### src/rtl/hazard_stall_ctrl_if.sv
// Signal bundle between the pipeline datapath and the hazard/stall controller:
// ID decode and EX branch resolution in, fetch/pipeline controls and counters out.
interface hazard_stall_ctrl_if #(
    parameter int CNT_W = 16
);
    logic             id_valid;
    logic             id_invalid;
    logic [4:0]       id_rs1;
    logic [4:0]       id_rs2;
    logic             id_use_rs1;
    logic             id_use_rs2;
    logic [4:0]       id_rd;
    logic             id_reg_write;
    logic             id_is_load;
    logic             branch_taken;
    logic             dmem_busy;
    logic             pc_write;
    logic             ifid_write;
    logic             ifid_flush;
    logic             idex_bubble;
    logic             pipe_freeze;
    logic [CNT_W-1:0] stall_cnt;
    logic [CNT_W-1:0] flush_cnt;

    // Datapath side.
    modport master (
        output id_valid, id_invalid, id_rs1, id_rs2, id_use_rs1, id_use_rs2,
               id_rd, id_reg_write, id_is_load, branch_taken, dmem_busy,
        input  pc_write, ifid_write, ifid_flush, idex_bubble, pipe_freeze,
               stall_cnt, flush_cnt
    );

    // Controller side.
    modport slave (
        input  id_valid, id_invalid, id_rs1, id_rs2, id_use_rs1, id_use_rs2,
               id_rd, id_reg_write, id_is_load, branch_taken, dmem_busy,
        output pc_write, ifid_write, ifid_flush, idex_bubble, pipe_freeze,
               stall_cnt, flush_cnt
    );
endinterface

### src/rtl/hazard_stall_ctrl.sv
// Hazard and stall controller for the 5-stage core: tracks in-flight destinations
// in EX and MEM and decides freeze / flush / stall / run in the same cycle.
module hazard_stall_ctrl #(
    parameter bit FORWARDING = 1'b1,
    parameter int CNT_W      = 16
) (
    input  logic               clk,
    input  logic               rst,
    hazard_stall_ctrl_if.slave bus
);
    typedef enum logic [1:0] {
        MODE_RUN,
        MODE_STALL,
        MODE_FLUSH,
        MODE_FREEZE
    } mode_e;

    typedef struct packed {
        logic       valid;
        logic [4:0] rd;
        logic       reg_write;
        logic       is_load;
    } slot_t;

    slot_t            ex_q;
    slot_t            mem_q;
    slot_t            ex_next;
    mode_e            mode;
    logic             idq;
    logic             ex_hit;
    logic             mem_hit;
    logic             hazard;
    logic [CNT_W-1:0] stall_q;
    logic [CNT_W-1:0] flush_q;

    function automatic logic raw_hit(slot_t s, logic [4:0] rs1, logic use1,
                                     logic [4:0] rs2, logic use2);
        return s.valid && s.reg_write && (s.rd != 5'd0) &&
               ((use1 && (rs1 == s.rd)) || (use2 && (rs2 == s.rd)));
    endfunction

    assign idq     = bus.id_valid & ~bus.id_invalid;
    assign ex_hit  = raw_hit(ex_q, bus.id_rs1, bus.id_use_rs1, bus.id_rs2, bus.id_use_rs2);
    assign mem_hit = raw_hit(mem_q, bus.id_rs1, bus.id_use_rs1, bus.id_rs2, bus.id_use_rs2);

    // With forwarding, only a load still in EX cannot hand its result over in time.
    assign hazard = FORWARDING ? (ex_hit & ex_q.is_load) : (ex_hit | mem_hit);

    always_comb begin
        mode = MODE_RUN;
        if (bus.dmem_busy)         mode = MODE_FREEZE;
        else if (bus.branch_taken) mode = MODE_FLUSH;
        else if (idq && hazard)    mode = MODE_STALL;
    end

    // NOTE: every output gets a default before the case so no path leaves it unassigned (no latch).
    always_comb begin
        bus.pc_write    = 1'b1;
        bus.ifid_write  = 1'b1;
        bus.ifid_flush  = 1'b0;
        bus.idex_bubble = 1'b0;
        bus.pipe_freeze = 1'b0;
        case (mode)
            MODE_FREEZE: begin
                bus.pc_write    = 1'b0;
                bus.ifid_write  = 1'b0;
                bus.pipe_freeze = 1'b1;
            end
            MODE_FLUSH: begin
                bus.ifid_flush  = 1'b1;
                bus.idex_bubble = 1'b1;
            end
            MODE_STALL: begin
                bus.pc_write    = 1'b0;
                bus.ifid_write  = 1'b0;
                bus.idex_bubble = 1'b1;
            end
            default: ;
        endcase
        if (rst) begin
            bus.pc_write    = 1'b0;
            bus.ifid_write  = 1'b0;
            bus.ifid_flush  = 1'b1;
            bus.idex_bubble = 1'b1;
            bus.pipe_freeze = 1'b0;
        end
    end

    always_comb begin
        ex_next = '0;
        if (mode == MODE_RUN) begin
            ex_next.valid     = idq;
            ex_next.rd        = bus.id_rd;
            ex_next.reg_write = bus.id_reg_write & idq;
            ex_next.is_load   = bus.id_is_load & idq;
        end
    end

    // NOTE: sequential state uses non-blocking assignments so every flop samples pre-edge values.
    always_ff @(posedge clk) begin
        if (rst) begin
            ex_q    <= '0;
            mem_q   <= '0;
            stall_q <= '0;
            flush_q <= '0;
        end else begin
            if (mode != MODE_FREEZE) begin
                mem_q <= ex_q;
                ex_q  <= ex_next;
            end
            if ((mode == MODE_FREEZE || mode == MODE_STALL) && (stall_q != '1))
                stall_q <= stall_q + 1'b1;
            if ((mode == MODE_FLUSH) && (flush_q != '1))
                flush_q <= flush_q + 1'b1;
        end
    end

    assign bus.stall_cnt = stall_q;
    assign bus.flush_cnt = flush_q;
endmodule

### src/flat_wrapper.sv
// flat-port wrapper written by rule: the top's interface ports become plain ports
module hazard_stall_ctrl_flat 
#(
    parameter bit FORWARDING = 1'b1,
    parameter int CNT_W      = 16
)
  (clk, rst, bus_id_valid, bus_id_invalid, bus_id_rs1, bus_id_rs2, bus_id_use_rs1, bus_id_use_rs2, bus_id_rd, bus_id_reg_write, bus_id_is_load, bus_branch_taken, bus_dmem_busy, bus_pc_write, bus_ifid_write, bus_ifid_flush, bus_idex_bubble, bus_pipe_freeze, bus_stall_cnt, bus_flush_cnt);
  hazard_stall_ctrl_if #(.CNT_W(CNT_W)) bus_i ();
  input  logic clk;
  input  logic rst;
  input wire logic [$bits(bus_i.id_valid)-1:0] bus_id_valid;
  input wire logic [$bits(bus_i.id_invalid)-1:0] bus_id_invalid;
  input wire logic [$bits(bus_i.id_rs1)-1:0] bus_id_rs1;
  input wire logic [$bits(bus_i.id_rs2)-1:0] bus_id_rs2;
  input wire logic [$bits(bus_i.id_use_rs1)-1:0] bus_id_use_rs1;
  input wire logic [$bits(bus_i.id_use_rs2)-1:0] bus_id_use_rs2;
  input wire logic [$bits(bus_i.id_rd)-1:0] bus_id_rd;
  input wire logic [$bits(bus_i.id_reg_write)-1:0] bus_id_reg_write;
  input wire logic [$bits(bus_i.id_is_load)-1:0] bus_id_is_load;
  input wire logic [$bits(bus_i.branch_taken)-1:0] bus_branch_taken;
  input wire logic [$bits(bus_i.dmem_busy)-1:0] bus_dmem_busy;
  output wire logic [$bits(bus_i.pc_write)-1:0] bus_pc_write;
  output wire logic [$bits(bus_i.ifid_write)-1:0] bus_ifid_write;
  output wire logic [$bits(bus_i.ifid_flush)-1:0] bus_ifid_flush;
  output wire logic [$bits(bus_i.idex_bubble)-1:0] bus_idex_bubble;
  output wire logic [$bits(bus_i.pipe_freeze)-1:0] bus_pipe_freeze;
  output wire logic [$bits(bus_i.stall_cnt)-1:0] bus_stall_cnt;
  output wire logic [$bits(bus_i.flush_cnt)-1:0] bus_flush_cnt;
  assign bus_i.id_valid = bus_id_valid;
  assign bus_i.id_invalid = bus_id_invalid;
  assign bus_i.id_rs1 = bus_id_rs1;
  assign bus_i.id_rs2 = bus_id_rs2;
  assign bus_i.id_use_rs1 = bus_id_use_rs1;
  assign bus_i.id_use_rs2 = bus_id_use_rs2;
  assign bus_i.id_rd = bus_id_rd;
  assign bus_i.id_reg_write = bus_id_reg_write;
  assign bus_i.id_is_load = bus_id_is_load;
  assign bus_i.branch_taken = bus_branch_taken;
  assign bus_i.dmem_busy = bus_dmem_busy;
  assign bus_pc_write = bus_i.pc_write;
  assign bus_ifid_write = bus_i.ifid_write;
  assign bus_ifid_flush = bus_i.ifid_flush;
  assign bus_idex_bubble = bus_i.idex_bubble;
  assign bus_pipe_freeze = bus_i.pipe_freeze;
  assign bus_stall_cnt = bus_i.stall_cnt;
  assign bus_flush_cnt = bus_i.flush_cnt;
  hazard_stall_ctrl #(.FORWARDING(FORWARDING), .CNT_W(CNT_W)) u_core (.clk(clk), .rst(rst), .bus(bus_i));
endmodule
### config.mk
export PLATFORM = asap7
export DESIGN_NAME = hazard_stall_ctrl_flat
export DESIGN_NICKNAME = d
export VERILOG_FILES = /design/src/rtl/hazard_stall_ctrl_if.sv /design/src/rtl/hazard_stall_ctrl.sv /design/src/flat_wrapper.sv
export SDC_FILE = /design/constraint.sdc
export NUM_CORES = 1
export LEC_CHECK = 0
export BUFFER_PORTS_ARGS = -buffer_cell BUFx3_ASAP7_75t_R
export CAP_MARGIN = 5
export CORE_MARGIN = 1
export CORE_UTILIZATION = 45
export CORNER = TC
export CTS_BUF_LIST = BUFx2_ASAP7_75t_R BUFx4_ASAP7_75t_R BUFx8_ASAP7_75t_R
export CTS_CLUSTER_DIAMETER = 10
export DETAILED_ROUTE_END_ITERATION = 6
export PLACE_DENSITY = 0.73
export SLEW_MARGIN = 10
export SYNTH_ARGS = -nofsm -noshare
export SYNTH_HDL_FRONTEND = slang
export SYNTH_SLANG_ARGS = --single-unit
### constraint.sdc
# times in ps, capacitances in fF
create_clock -name clk -period 310 [get_ports clk]
set_input_delay 62 -clock clk [delete_from_list [all_inputs] [get_ports clk]]
set_output_delay 62 -clock clk [all_outputs]
set_load 2 [all_outputs]
==> impl_metrics.prom, run 1 <==
# TYPE chip_impl_metric gauge
chip_impl_info{name="crit_end_element",value="output pin"} 1
chip_impl_metric{name="clock_path_buffers",unit=""} 2
chip_impl_info{name="clock_tree_from_tritoncts",value="done"} 1
chip_impl_info{name="post-synth-top-area-cell",value="DFFHQNx1"} 1
chip_impl_metric{name="report.final.slew_viol_count",unit=""} 0
chip_impl_metric{name="sequential_cell_fraction_of_total_power",unit="%"} 59.4
chip_impl_metric{name="dp.final_hpwl",unit="um"} 468
chip_impl_metric{name="post_route_skew",unit="ps"} 5.99
chip_impl_info{name="synth_comb_area_leader",value="simple AND/OR/NAND/NOR gates"} 1
chip_impl_metric{name="place_worst_setup_slack",unit="ps"} 3.08
chip_impl_metric{name="groute.usage.overall",unit="%"} 7.41
chip_impl_metric{name="p_int",unit="uW"} 197
chip_impl_info{name="run_status",value="finished with violations"} 1
chip_impl_metric{name="final_min_period_over_clock_period",unit="%"} 115
chip_impl_metric{name="total_die_area",unit="um^2"} 104
chip_impl_metric{name="avgSynthCellArea",unit="um^2"} 0.126
chip_impl_metric{name="finalWorstPathRequiredPeriod",unit="ps"} 358
chip_impl_metric{name="synth_compound_gate_area_share",unit="%"} 14.9
chip_impl_metric{name="synth-simple-area-share",unit="%"} 29.8
chip_impl_metric{name="cts_hold_buf",unit=""} 0
chip_impl_metric{name="synth-adder-area-share",unit="%"} 0
chip_impl_info{name="grt_setup_unrepaired",value="true"} 1
chip_impl_metric{name="wire_length_of_the_first_global_routing_pass",unit="um"} 990
chip_impl_metric{name="die_y",unit="um"} 10.2
chip_impl_metric{name="mappedNetlistNets",unit=""} 266
chip_impl_metric{name="setup_viol",unit=""} 3
chip_impl_metric{name="first_iter_violations",unit=""} 65
chip_impl_info{name="holdCritPathClass",value="input port to register"} 1
chip_impl_metric{name="postSynthRegisterBits",unit=""} 40
chip_impl_metric{name="yosysWarnings",unit=""} 1
chip_impl_metric{name="placeableCoreArea",unit="um^2"} 66.0
chip_impl_metric{name="peak_vdd_ir",unit="uV"} 2020
chip_impl_metric{name="worstMarginPinSlew",unit="ps"} 77.9
chip_impl_metric{name="cp_data_required_time",unit="ps"} 248
chip_impl_metric{name="yosys.cell_types.count",unit=""} 31
chip_impl_metric{name="via_count",unit=""} 2337
chip_impl_info{name="synth_most_common_cell",value="INVx1"} 1
chip_impl_metric{name="drive_above_1_share",unit="%"} 43.0
chip_impl_metric{name="floorplan.rows",unit=""} 30
chip_impl_metric{name="placed_cells",unit=""} 379
chip_impl_metric{name="pwr-share-comb",unit="%"} 14.8
chip_impl_metric{name="leakage",unit="uW"} 0.0402
chip_impl_metric{name="power_density",unit="nW/um^2"} 6640
chip_impl_metric{name="latest_clock_arrival_within_the_worst_skew_pair",unit="ps"} 54
chip_impl_metric{name="report.final.hold_viol_count",unit=""} 0
chip_impl_metric{name="placement.cell_area",unit="um^2"} 38.8
chip_impl_metric{name="layoutNonFillerInstCount",unit=""} 388
chip_impl_metric{name="layout_area_overhead",unit="%"} 30.4
chip_impl_metric{name="finalWeightedCongestion",unit=""} 0.558
chip_impl_metric{name="critical_path.max_fanout",unit=""} 4
chip_impl_metric{name="synth_largest_type_area_fraction",unit="%"} 38.5
chip_impl_metric{name="initial_core_util",unit="%"} 45.9
chip_impl_metric{name="clockPowerShare",unit="%"} 25.8
chip_impl_metric{name="ioPinCount",unit=""} 62
chip_impl_metric{name="post-route-drc-count",unit=""} 0
chip_impl_metric{name="fin_tns_setup",unit="ps"} -124
chip_impl_metric{name="synth-seq-area-share",unit="%"} 38.5
chip_impl_metric{name="nNetsFinal",unit=""} 353
chip_impl_metric{name="timing.slew.headroom",unit="%"} 75.6
chip_impl_metric{name="fp.dieW",unit="um"} 10.2
chip_impl_metric{name="synthesized_area_fraction_occupied_by_xor_and_xnor_cells",unit="%"} 7.46
chip_impl_info{name="dominantRegCellSynth",value="DFFHQNx1"} 1
chip_impl_metric{name="place.port_buffers",unit=""} 61
chip_impl_metric{name="drv.max_cap_violation_count",unit=""} 0
chip_impl_metric{name="switching_share",unit="%"} 25.0
chip_impl_metric{name="clk_pin_slew",unit="ps"} 35
chip_impl_metric{name="synthCells",unit=""} 241
chip_impl_info{name="synth_top_cells_by_area",value="DFFHQNx1 38%, INVx1 6.8%, XOR2x2 5.3%"} 1
chip_impl_metric{name="maxClockFrequency",unit="MHz"} 2790
chip_impl_metric{name="async_flop_share",unit="%"} 0
chip_impl_metric{name="antenna-diode-count",unit=""} 0
chip_impl_metric{name="syn_area",unit="um^2"} 30.3
chip_impl_metric{name="gr-total-overflow",unit=""} 0
chip_impl_metric{name="layout.core_utilization",unit="%"} 59.8
chip_impl_info{name="criticalPathCategory",value="register to output pin"} 1
chip_impl_metric{name="clock_sinks",unit=""} 40
chip_impl_metric{name="via_per_inst",unit=""} 6.02
chip_impl_metric{name="htree_num_levels",unit=""} 2
chip_impl_metric{name="sum_of_routed_wire_length_over_all_layers",unit="um"} 580
chip_impl_info{name="failing_checks",value="negative setup slack"} 1
chip_impl_metric{name="grt_max_degree",unit=""} 29
chip_impl_metric{name="first_pass_iters",unit=""} 3
chip_impl_metric{name="drt-wirelength-per-cell",unit="um"} 1.49
chip_impl_metric{name="switching_power",unit="uW"} 65.5
chip_impl_metric{name="arrival",unit="ps"} 296
chip_impl_metric{name="drt_antenna_net_count",unit=""} 0
chip_impl_metric{name="layout_setup_ws",unit="ps"} -47.8
chip_impl_metric{name="tritoncts_buffer_count",unit=""} 5
chip_impl_info{name="cts_root_buffer",value="BUFx2"} 1
chip_impl_metric{name="final_cell_area",unit="um^2"} 39.5
chip_impl_metric{name="vias_in_the_first_global_route",unit=""} 2355
chip_impl_info{name="ys_top_cells_by_count",value="47 x INVx1, 40 x DFFHQNx1, 16 x AND3x1, 14 x AO21x1"} 1
chip_impl_info{name="critical_path.startpoint_type",value="register"} 1
## power groups by stage
stage | Clock [uW] | Sequential [uW] | Combinational, uW
finish | 67.8 | 156 | 38.7
global route | 74.1 | 156 | 40.5
CTS | 68.7 | 156 | 38.5
detailed placement | 0 | 163 | 38.1
global placement | 0 | 163 | 37.8
floorplan | 0 | 163 | 22.9
## layout make-up
class,count,area (um^2)
timing repair buffer,87,7.73
clock inverter,1,0.0583
multi-input combinational,147,15.8
tap,60,1.75
fill,374,26.6
sequential,40,11.7
clock buffer,6,0.437
inverter,47,2.06
## sequential cells by signal (all words and copies together), names as in the netlist
register / cells
u_core.ex_q: 8
u_core.bus.flush_cnt: 16
u_core.bus.stall_cnt: 16
## kinds of logic after synthesis
group                  Yosys count
AND/OR/NAND/NOR                 94
buffers and inverters           54
flip-flops                      40
AO/OA/AOI/OAI                   39
XOR/XNOR                        14
## per-stage QoR
step	hold WS (ps)	power (uW)
floorplan	54.1	186
global placement	56.5	201
detailed placement	57.1	201
CTS	23.9	263
global route	20.2	271
finish	24.9	262
## worst paths after layout
path                                 from                      end  slack, ps  cells past startpoint
setup / recovery           u_core.ex_q[6]          bus_idex_bubble        -48                      6
hold / removal           bus_id_reg_write           u_core.ex_q[1]         25                      2
setup reg to reg  u_core.bus.stall_cnt[2]  u_core.bus.stall_cnt[0]          5                      7
hold reg to reg   u_core.bus.stall_cnt[9]  u_core.bus.stall_cnt[9]         55                      1
## critical path, stage by stage, from the launching register on
cell,delay [ps]
DFFHQNx1,70
XOR2x2,35
AND4x1,17
AO32x2,40
OA211x2,38
OR2x2,25
BUFx6f,18
## placed cells by master (no fill, tap or decap), types with 3 or more instances in the layout
cell      netlist  final
BUFx3           0     85
INVx1          47     47
DFFHQNx1       40     40
AND3x1         16     16
AO21x1         14     14
AND2x2         13     13
NAND2x1        13     13
XOR2x2         10     10
AO32x1          9      9
OR4x1           8      8
NOR2x1          8      8
OR3x1           8      8
AND3x2          7      7
BUFx2           5      6
OR5x1           5      5
AND4x1          4      4
OR2x2           4      4
AOI21x1         4      4
NAND2x2         4      4
AND5x1          3      3
OAI21x1         3      3
XNOR2x2         3      3
## layer usage
layer  track usage (%)  vias up  wire [um]
M1                   -      985          -
M2                15.7     1211        226
M3                14.1      104        266
M4                3.61       37         52
M5                3.09        0         34
M6                   0        0          0
M7                   0        -          0
## repair_timing
action                                  in CTS  in global routing
endpoints found under the setup margin       3                  3
gates cloned                                 0                  0
pin swaps                                    8                  6
setup buffers                                0                  2
resized for setup                            1                  0
hold endpoints to repair                     0                  0
Note: power is estimated with default switching activity, not from simulation.
==> run 2: changes to the inputs <==
Settings changed: CAP_MARGIN 5 to 20, SKIP_CTS_REPAIR_TIMING set to 1.
==> impl_metrics.prom, run 2 (synthesis results as in run 1) <==
# TYPE chip_impl_metric gauge
chip_impl_info{name="run_status",value="finished with violations"} 1
chip_impl_info{name="failing_checks",value="negative setup slack"} 1
chip_impl_metric{name="use_m3",unit="%"} 14.1
chip_impl_metric{name="grt_max_degree",unit=""} 29
chip_impl_info{name="hold_end",value="u_core.ex_q[1]"} 1
chip_impl_info{name="timing.rr.start",value="u_core.bus.stall_cnt[2]"} 1
chip_impl_info{name="layout.cells.most_common_list",value="86 x BUFx3, 47 x INVx1, 40 x DFFHQNx1"} 1
chip_impl_info{name="critPathTopFamily",value="compound AO/OA/AOI/OAI gates"} 1
chip_impl_metric{name="floorplan.rows",unit=""} 30
chip_impl_metric{name="vias_in_the_first_global_route",unit=""} 2356
chip_impl_metric{name="wire_length_of_the_first_global_routing_pass",unit="um"} 990
chip_impl_metric{name="post_route_skew",unit="ps"} 5.74
chip_impl_metric{name="clock_path_buffers",unit=""} 2
chip_impl_metric{name="fp.dieW",unit="um"} 10.2
chip_impl_metric{name="post-route-drc-count",unit=""} 0
chip_impl_metric{name="num-fill-cells",unit=""} 374
chip_impl_metric{name="drv.max_cap_violation_count",unit=""} 0
chip_impl_metric{name="nNetsFinal",unit=""} 354
chip_impl_metric{name="arrival",unit="ps"} 295
chip_impl_metric{name="timing.slew.headroom",unit="%"} 77.5
chip_impl_info{name="worstSetupStartpoint",value="u_core.ex_q[2]"} 1
chip_impl_metric{name="finalWorstPathRequiredPeriod",unit="ps"} 357
chip_impl_metric{name="globalRoutem4Util",unit="%"} 3.61
chip_impl_metric{name="initial_core_util",unit="%"} 45.9
chip_impl_info{name="clock_tree_from_tritoncts",value="done"} 1
chip_impl_metric{name="reg2reg_slack",unit="ps"} 4
chip_impl_metric{name="cp_data_required_time",unit="ps"} 248
chip_impl_info{name="gr-max-usage-layer",value="M2"} 1
chip_impl_info{name="timing.rr.end",value="u_core.bus.stall_cnt[0]"} 1
chip_impl_metric{name="via_per_inst",unit=""} 6.01
chip_impl_metric{name="critical_path_buf_inv_count",unit=""} 1
chip_impl_info{name="grt_setup_unrepaired",value="true"} 1
chip_impl_info{name="mostFrequentLayoutCell",value="BUFx3"} 1
chip_impl_metric{name="sum_of_routed_wire_length_over_all_layers",unit="um"} 578
chip_impl_metric{name="die_y",unit="um"} 10.2
chip_impl_metric{name="total_die_area",unit="um^2"} 104
chip_impl_metric{name="htree_num_levels",unit=""} 2
chip_impl_metric{name="worst-path-stages",unit=""} 6
chip_impl_info{name="criticalPathCategory",value="register to output pin"} 1
chip_impl_metric{name="critical_path.max_fanout",unit=""} 4
chip_impl_info{name="holdCritPathClass",value="input port to register"} 1
chip_impl_info{name="critical-path-slowest-cell",value="DFFHQNx1"} 1
chip_impl_metric{name="first_pass_iters",unit=""} 2
chip_impl_metric{name="clock_sinks",unit=""} 40
chip_impl_metric{name="final_min_period_over_clock_period",unit="%"} 115
chip_impl_metric{name="final_cell_area",unit="um^2"} 39.6
chip_impl_info{name="critical_path.startpoint_type",value="register"} 1
chip_impl_metric{name="grt_use_m2",unit="%"} 15.7
chip_impl_metric{name="hold_depth",unit=""} 2
chip_impl_info{name="cp_cell_sequence",value="XOR2x2 > AND4x1 > AO32x2 > OA211x2 > OR2x2 > BUFx6f"} 1
chip_impl_metric{name="placeableCoreArea",unit="um^2"} 66.0
chip_impl_metric{name="total_area_of_multi_input_combinational_cells",unit="um^2"} 15.8
chip_impl_metric{name="drt_antenna_net_count",unit=""} 0
chip_impl_info{name="cts_root_buffer",value="BUFx2"} 1
chip_impl_info{name="crit_end_element",value="output pin"} 1
chip_impl_metric{name="layout_setup_ws",unit="ps"} -47.0
chip_impl_metric{name="drt-wirelength-per-cell",unit="um"} 1.49
chip_impl_metric{name="maxClockFrequency",unit="MHz"} 2800
chip_impl_metric{name="layout.core_utilization",unit="%"} 59.9
chip_impl_metric{name="leakage",unit="uW"} 0.0404
chip_impl_metric{name="finalWeightedCongestion",unit=""} 0.558
chip_impl_metric{name="setup_viol",unit=""} 3
chip_impl_metric{name="clk_pin_slew",unit="ps"} 35
chip_impl_metric{name="peak_vdd_ir",unit="uV"} 2010
chip_impl_metric{name="latest_clock_arrival_within_the_worst_skew_pair",unit="ps"} 53
chip_impl_metric{name="first_iter_violations",unit=""} 62
chip_impl_metric{name="ioPinCount",unit=""} 62
chip_impl_metric{name="tritoncts_buffer_count",unit=""} 5
chip_impl_metric{name="drive_above_1_share",unit="%"} 43.2
chip_impl_metric{name="layout_area_overhead",unit="%"} 30.7
chip_impl_metric{name="slowest_delay",unit="ps"} 69
chip_impl_metric{name="report.final.slew_viol_count",unit=""} 0
chip_impl_metric{name="groute.usage.overall",unit="%"} 7.42
chip_impl_metric{name="gr-total-overflow",unit=""} 0
chip_impl_metric{name="power_density",unit="nW/um^2"} 6620
chip_impl_info{name="hold_start",value="bus_id_reg_write"} 1
chip_impl_metric{name="antenna-diode-count",unit=""} 0
chip_impl_metric{name="dp.final_hpwl",unit="um"} 468
chip_impl_metric{name="placement.cell_area",unit="um^2"} 38.8
chip_impl_metric{name="report.final.hold_viol_count",unit=""} 0
chip_impl_metric{name="place.port_buffers",unit=""} 61
chip_impl_metric{name="area_of_all_sequential_standard_cells",unit="um^2"} 11.7
chip_impl_metric{name="via_count",unit=""} 2337
chip_impl_metric{name="worstRegToRegCells",unit=""} 7
chip_impl_metric{name="worstMarginPinSlew",unit="ps"} 72.1
run 2: cell types whose count changed in the layout (fill, tap and decap cells not counted):
| cell | change |
|---|---|
| BUFx3 | +1 |
run 2: metal layers:
| metal | wire length, um | vias to the layer above |
|---|---|---|
| M7 | 0 | - |
| M6 | 0 | 0 |
| M5 | 34 | 0 |
| M4 | 57 | 37 |
| M3 | 263 | 122 |
| M2 | 223 | 1191 |
| M1 | - | 987 |
run 2: how the worst max path moves through the flow:
stage	end	slack [ps]
final	bus_idex_bubble	-47
after global routing	bus_idex_bubble	-58
after CTS	bus_idex_bubble	-54
after detailed placement	bus_idex_bubble	3
after global placement	bus_idex_bubble	4
after floorplan	u_core.bus.stall_cnt[8]	-0.4
run 2: worst register-to-register path, stage by stage (launching register included):
cell	delay (ps)
DFFHQNx1	60
OR5x1	59
OR4x1	45
AND2x2	24
AO21x1	28
BUFx6f	29
XNOR2x2	34
AND2x2	19
run 2: power by group:
part           switching (uW)  internal (uW)  leakage, uW
Sequential               1.75            154      0.00879
Clock                    46.9           20.5     0.000460
Combinational            16.6           22.3       0.0311
Total                    65.2            197       0.0404
run 2: metrics by stage:
stage	setup TNS, ps	power [uW]	std cells	hold WS [ps]	worst slack [ps]
6_report	-125	262	389	25.2	-47.0
5_1_grt	-161	271	389	20.2	-58.1
4_1_cts	-135	263	386	23.9	-53.5
3_3_place_gp	0	201	379	56.5	3.85
2_1_floorplan	-0.438	186	241	54.1	-0.438
3_5_place_dp	0	201	379	57.1	3.08
run 2: final cells by class:
cell class | instances | area share [%]
Clock buffer | 6 | 1.10
Clock inverter | 1 | 0.147
Inverter | 47 | 5.19
Multi-Input combinational cell | 147 | 39.9
Sequential cell | 40 | 29.5
Tap cell | 60 | 4.42
Timing Repair Buffer | 88 | 19.7
==> run 3: changes to the inputs <==
Settings changed: CORE_UTILIZATION 45 to 50, HOLD_SLACK_MARGIN set to 5.0, PLACE_DENSITY 0.73 to 0.8.
==> impl_metrics.prom, run 3 (synthesis results as in run 1) <==
# TYPE chip_impl_metric gauge
chip_impl_metric{name="clock_path_buffers",unit=""} 2
chip_impl_metric{name="groute.usage.overall",unit="%"} 7.74
chip_impl_metric{name="drt-wirelength-per-cell",unit="um"} 1.51
chip_impl_metric{name="worstRegToRegCells",unit=""} 7
chip_impl_metric{name="cp_data_required_time",unit="ps"} 248
chip_impl_metric{name="place.port_buffers",unit=""} 61
chip_impl_metric{name="final_min_period_over_clock_period",unit="%"} 116
chip_impl_info{name="gr-max-usage-layer",value="M2"} 1
chip_impl_metric{name="finalWeightedCongestion",unit=""} 0.540
chip_impl_metric{name="power_density",unit="nW/um^2"} 6930
chip_impl_metric{name="tritoncts_buffer_count",unit=""} 5
chip_impl_metric{name="drv.max_cap_violation_count",unit=""} 0
chip_impl_metric{name="worstMarginPinSlew",unit="ps"} 66.9
chip_impl_metric{name="first_pass_iters",unit=""} 3
chip_impl_metric{name="antenna-diode-count",unit=""} 0
chip_impl_info{name="hold_end",value="u_core.ex_q[5]"} 1
chip_impl_metric{name="grt_max_degree",unit=""} 29
chip_impl_info{name="failing_checks",value="negative setup slack"} 1
chip_impl_metric{name="finalWorstPathRequiredPeriod",unit="ps"} 359
chip_impl_metric{name="slowest_delay",unit="ps"} 72
chip_impl_info{name="worstSetupStartpoint",value="u_core.ex_q[2]"} 1
chip_impl_metric{name="latest_clock_arrival_within_the_worst_skew_pair",unit="ps"} 54
chip_impl_metric{name="placed_cells",unit=""} 373
chip_impl_info{name="crit_end_element",value="output pin"} 1
chip_impl_metric{name="vias_in_the_first_global_route",unit=""} 2319
chip_impl_info{name="layout.cells.most_common_list",value="83 x BUFx3, 47 x INVx1, 40 x DFFHQNx1"} 1
chip_impl_metric{name="maxClockFrequency",unit="MHz"} 2790
chip_impl_metric{name="gr-total-overflow",unit=""} 0
chip_impl_metric{name="globalRoutem4Util",unit="%"} 2.97
chip_impl_metric{name="grt_use_m2",unit="%"} 16.7
chip_impl_metric{name="total_die_area",unit="um^2"} 95.7
chip_impl_metric{name="report.final.hold_viol_count",unit=""} 0
chip_impl_metric{name="layout.core_utilization",unit="%"} 67.9
chip_impl_info{name="cts_root_buffer",value="BUFx2"} 1
chip_impl_info{name="timing.rr.start",value="u_core.bus.stall_cnt[4]"} 1
chip_impl_metric{name="initial_core_util",unit="%"} 51.9
chip_impl_metric{name="via_per_inst",unit=""} 6.20
chip_impl_info{name="criticalPathCategory",value="register to output pin"} 1
chip_impl_metric{name="clk_pin_slew",unit="ps"} 37
chip_impl_metric{name="layoutNonFillerInstCount",unit=""} 384
chip_impl_info{name="critical_path.startpoint_type",value="register"} 1
chip_impl_metric{name="dp.final_hpwl",unit="um"} 466
chip_impl_metric{name="htree_num_levels",unit=""} 2
chip_impl_info{name="critical-path-slowest-cell",value="DFFHQNx1"} 1
chip_impl_info{name="cp_cell_sequence",value="XOR2x2 > AND4x1 > AO32x2 > OA211x2 > OR2x2 > BUFx6f"} 1
chip_impl_metric{name="die_y",unit="um"} 9.78
chip_impl_metric{name="first_iter_violations",unit=""} 47
chip_impl_metric{name="wire_length_of_the_first_global_routing_pass",unit="um"} 981
chip_impl_metric{name="leakage",unit="uW"} 0.0406
chip_impl_metric{name="nNetsFinal",unit=""} 352
chip_impl_metric{name="critical_path.max_fanout",unit=""} 4
chip_impl_info{name="clock_tree_from_tritoncts",value="done"} 1
chip_impl_metric{name="drive_above_1_share",unit="%"} 43.0
chip_impl_metric{name="via_count",unit=""} 2380
chip_impl_metric{name="post-route-drc-count",unit=""} 0
chip_impl_metric{name="layout_area_overhead",unit="%"} 30.8
chip_impl_metric{name="floorplan.rows",unit=""} 28
chip_impl_metric{name="timing.slew.headroom",unit="%"} 79.1
chip_impl_metric{name="ioPinCount",unit=""} 62
chip_impl_metric{name="hold_depth",unit=""} 2
chip_impl_metric{name="placeableCoreArea",unit="um^2"} 58.4
chip_impl_info{name="holdCritPathClass",value="input port to register"} 1
chip_impl_metric{name="fp.dieW",unit="um"} 9.78
chip_impl_info{name="timing.rr.end",value="u_core.bus.stall_cnt[0]"} 1
chip_impl_metric{name="post_route_skew",unit="ps"} 4.83
chip_impl_info{name="critPathTopFamily",value="flip-flops"} 1
chip_impl_metric{name="place_worst_setup_slack",unit="ps"} 5.67
chip_impl_metric{name="report.final.slew_viol_count",unit=""} 0
chip_impl_info{name="mostFrequentLayoutCell",value="BUFx3"} 1
chip_impl_metric{name="layout_setup_ws",unit="ps"} -49.0
chip_impl_metric{name="reg2reg_slack",unit="ps"} 1
chip_impl_metric{name="peak_vdd_ir",unit="uV"} 2110
chip_impl_metric{name="use_m3",unit="%"} 14.8
chip_impl_info{name="hold_start",value="bus_id_rd[3]"} 1
chip_impl_metric{name="drt_antenna_net_count",unit=""} 0
chip_impl_metric{name="critical_path_buf_inv_count",unit=""} 1
chip_impl_metric{name="clock_sinks",unit=""} 40
chip_impl_metric{name="sum_of_routed_wire_length_over_all_layers",unit="um"} 581
chip_impl_metric{name="setup_viol",unit=""} 3
chip_impl_metric{name="fin_tns_setup",unit="ps"} -142
chip_impl_info{name="grt_setup_unrepaired",value="true"} 1
chip_impl_info{name="run_status",value="finished with violations"} 1
chip_impl_metric{name="arrival",unit="ps"} 297
-- run 3: power by group --
| part | internal (uW) | switching (uW) | total [uW] |
|---|---|---|---|
| sequential | 154 | 1.73 | 156 |
| clock | 28.9 | 50.2 | 79.2 |
| combinational | 22.8 | 16.6 | 39.5 |
| total | 206 | 68.6 | 274 |
-- run 3: stage by stage --
stage               power (uW)  hold WS, ps  cell area (um^2)
global placement           200         56.3              38.5
detailed placement         201         57.3              38.5
CTS                        273         23.0              39.1
finish                     274         24.2              39.6
global route               281         21.7              39.6
floorplan                  186         54.1              30.3
-- run 3: worst max path at each step --
stage	depth (start not counted)	slack, ps	end
6_report	6	-49	bus_idex_bubble
5_1_grt	6	-58	bus_idex_bubble
4_1_cts	6	-54	bus_idex_bubble
3_5_place_dp	7	6	bus_idex_bubble
3_3_place_gp	7	4	u_core.bus.stall_cnt[0]
2_1_floorplan	8	-0.4	u_core.bus.stall_cnt[8]
-- run 3: final cells by class --
class                           count  area [um^2]
Clock inverter                      2        0.117
Multi-Input combinational cell    147         15.9
Clock buffer                        6        0.539
Fill cell                         323         18.7
Inverter                           47         2.06
Sequential cell                    40         11.7
Tap cell                           56         1.63
Timing Repair Buffer               86         7.76
-- run 3: worst reg2reg max path, stage by stage, from the launching register on --
cell and delay, ps:
DFFHQNx1 59, OR5x1 61, OR4x1 45, AND2x2 24
AO21x1 24, BUFx10 29, XNOR2x2 41, AND2x2 19
-- run 3: per-layer routing --
metal	wire length, um	up-vias	part of all wire (%)
M7	0	-	0
M6	0	0	0
M5	29	0	5.0
M4	54	38	9.3
M3	281	139	48
M2	216	1219	37
M1	-	984	-
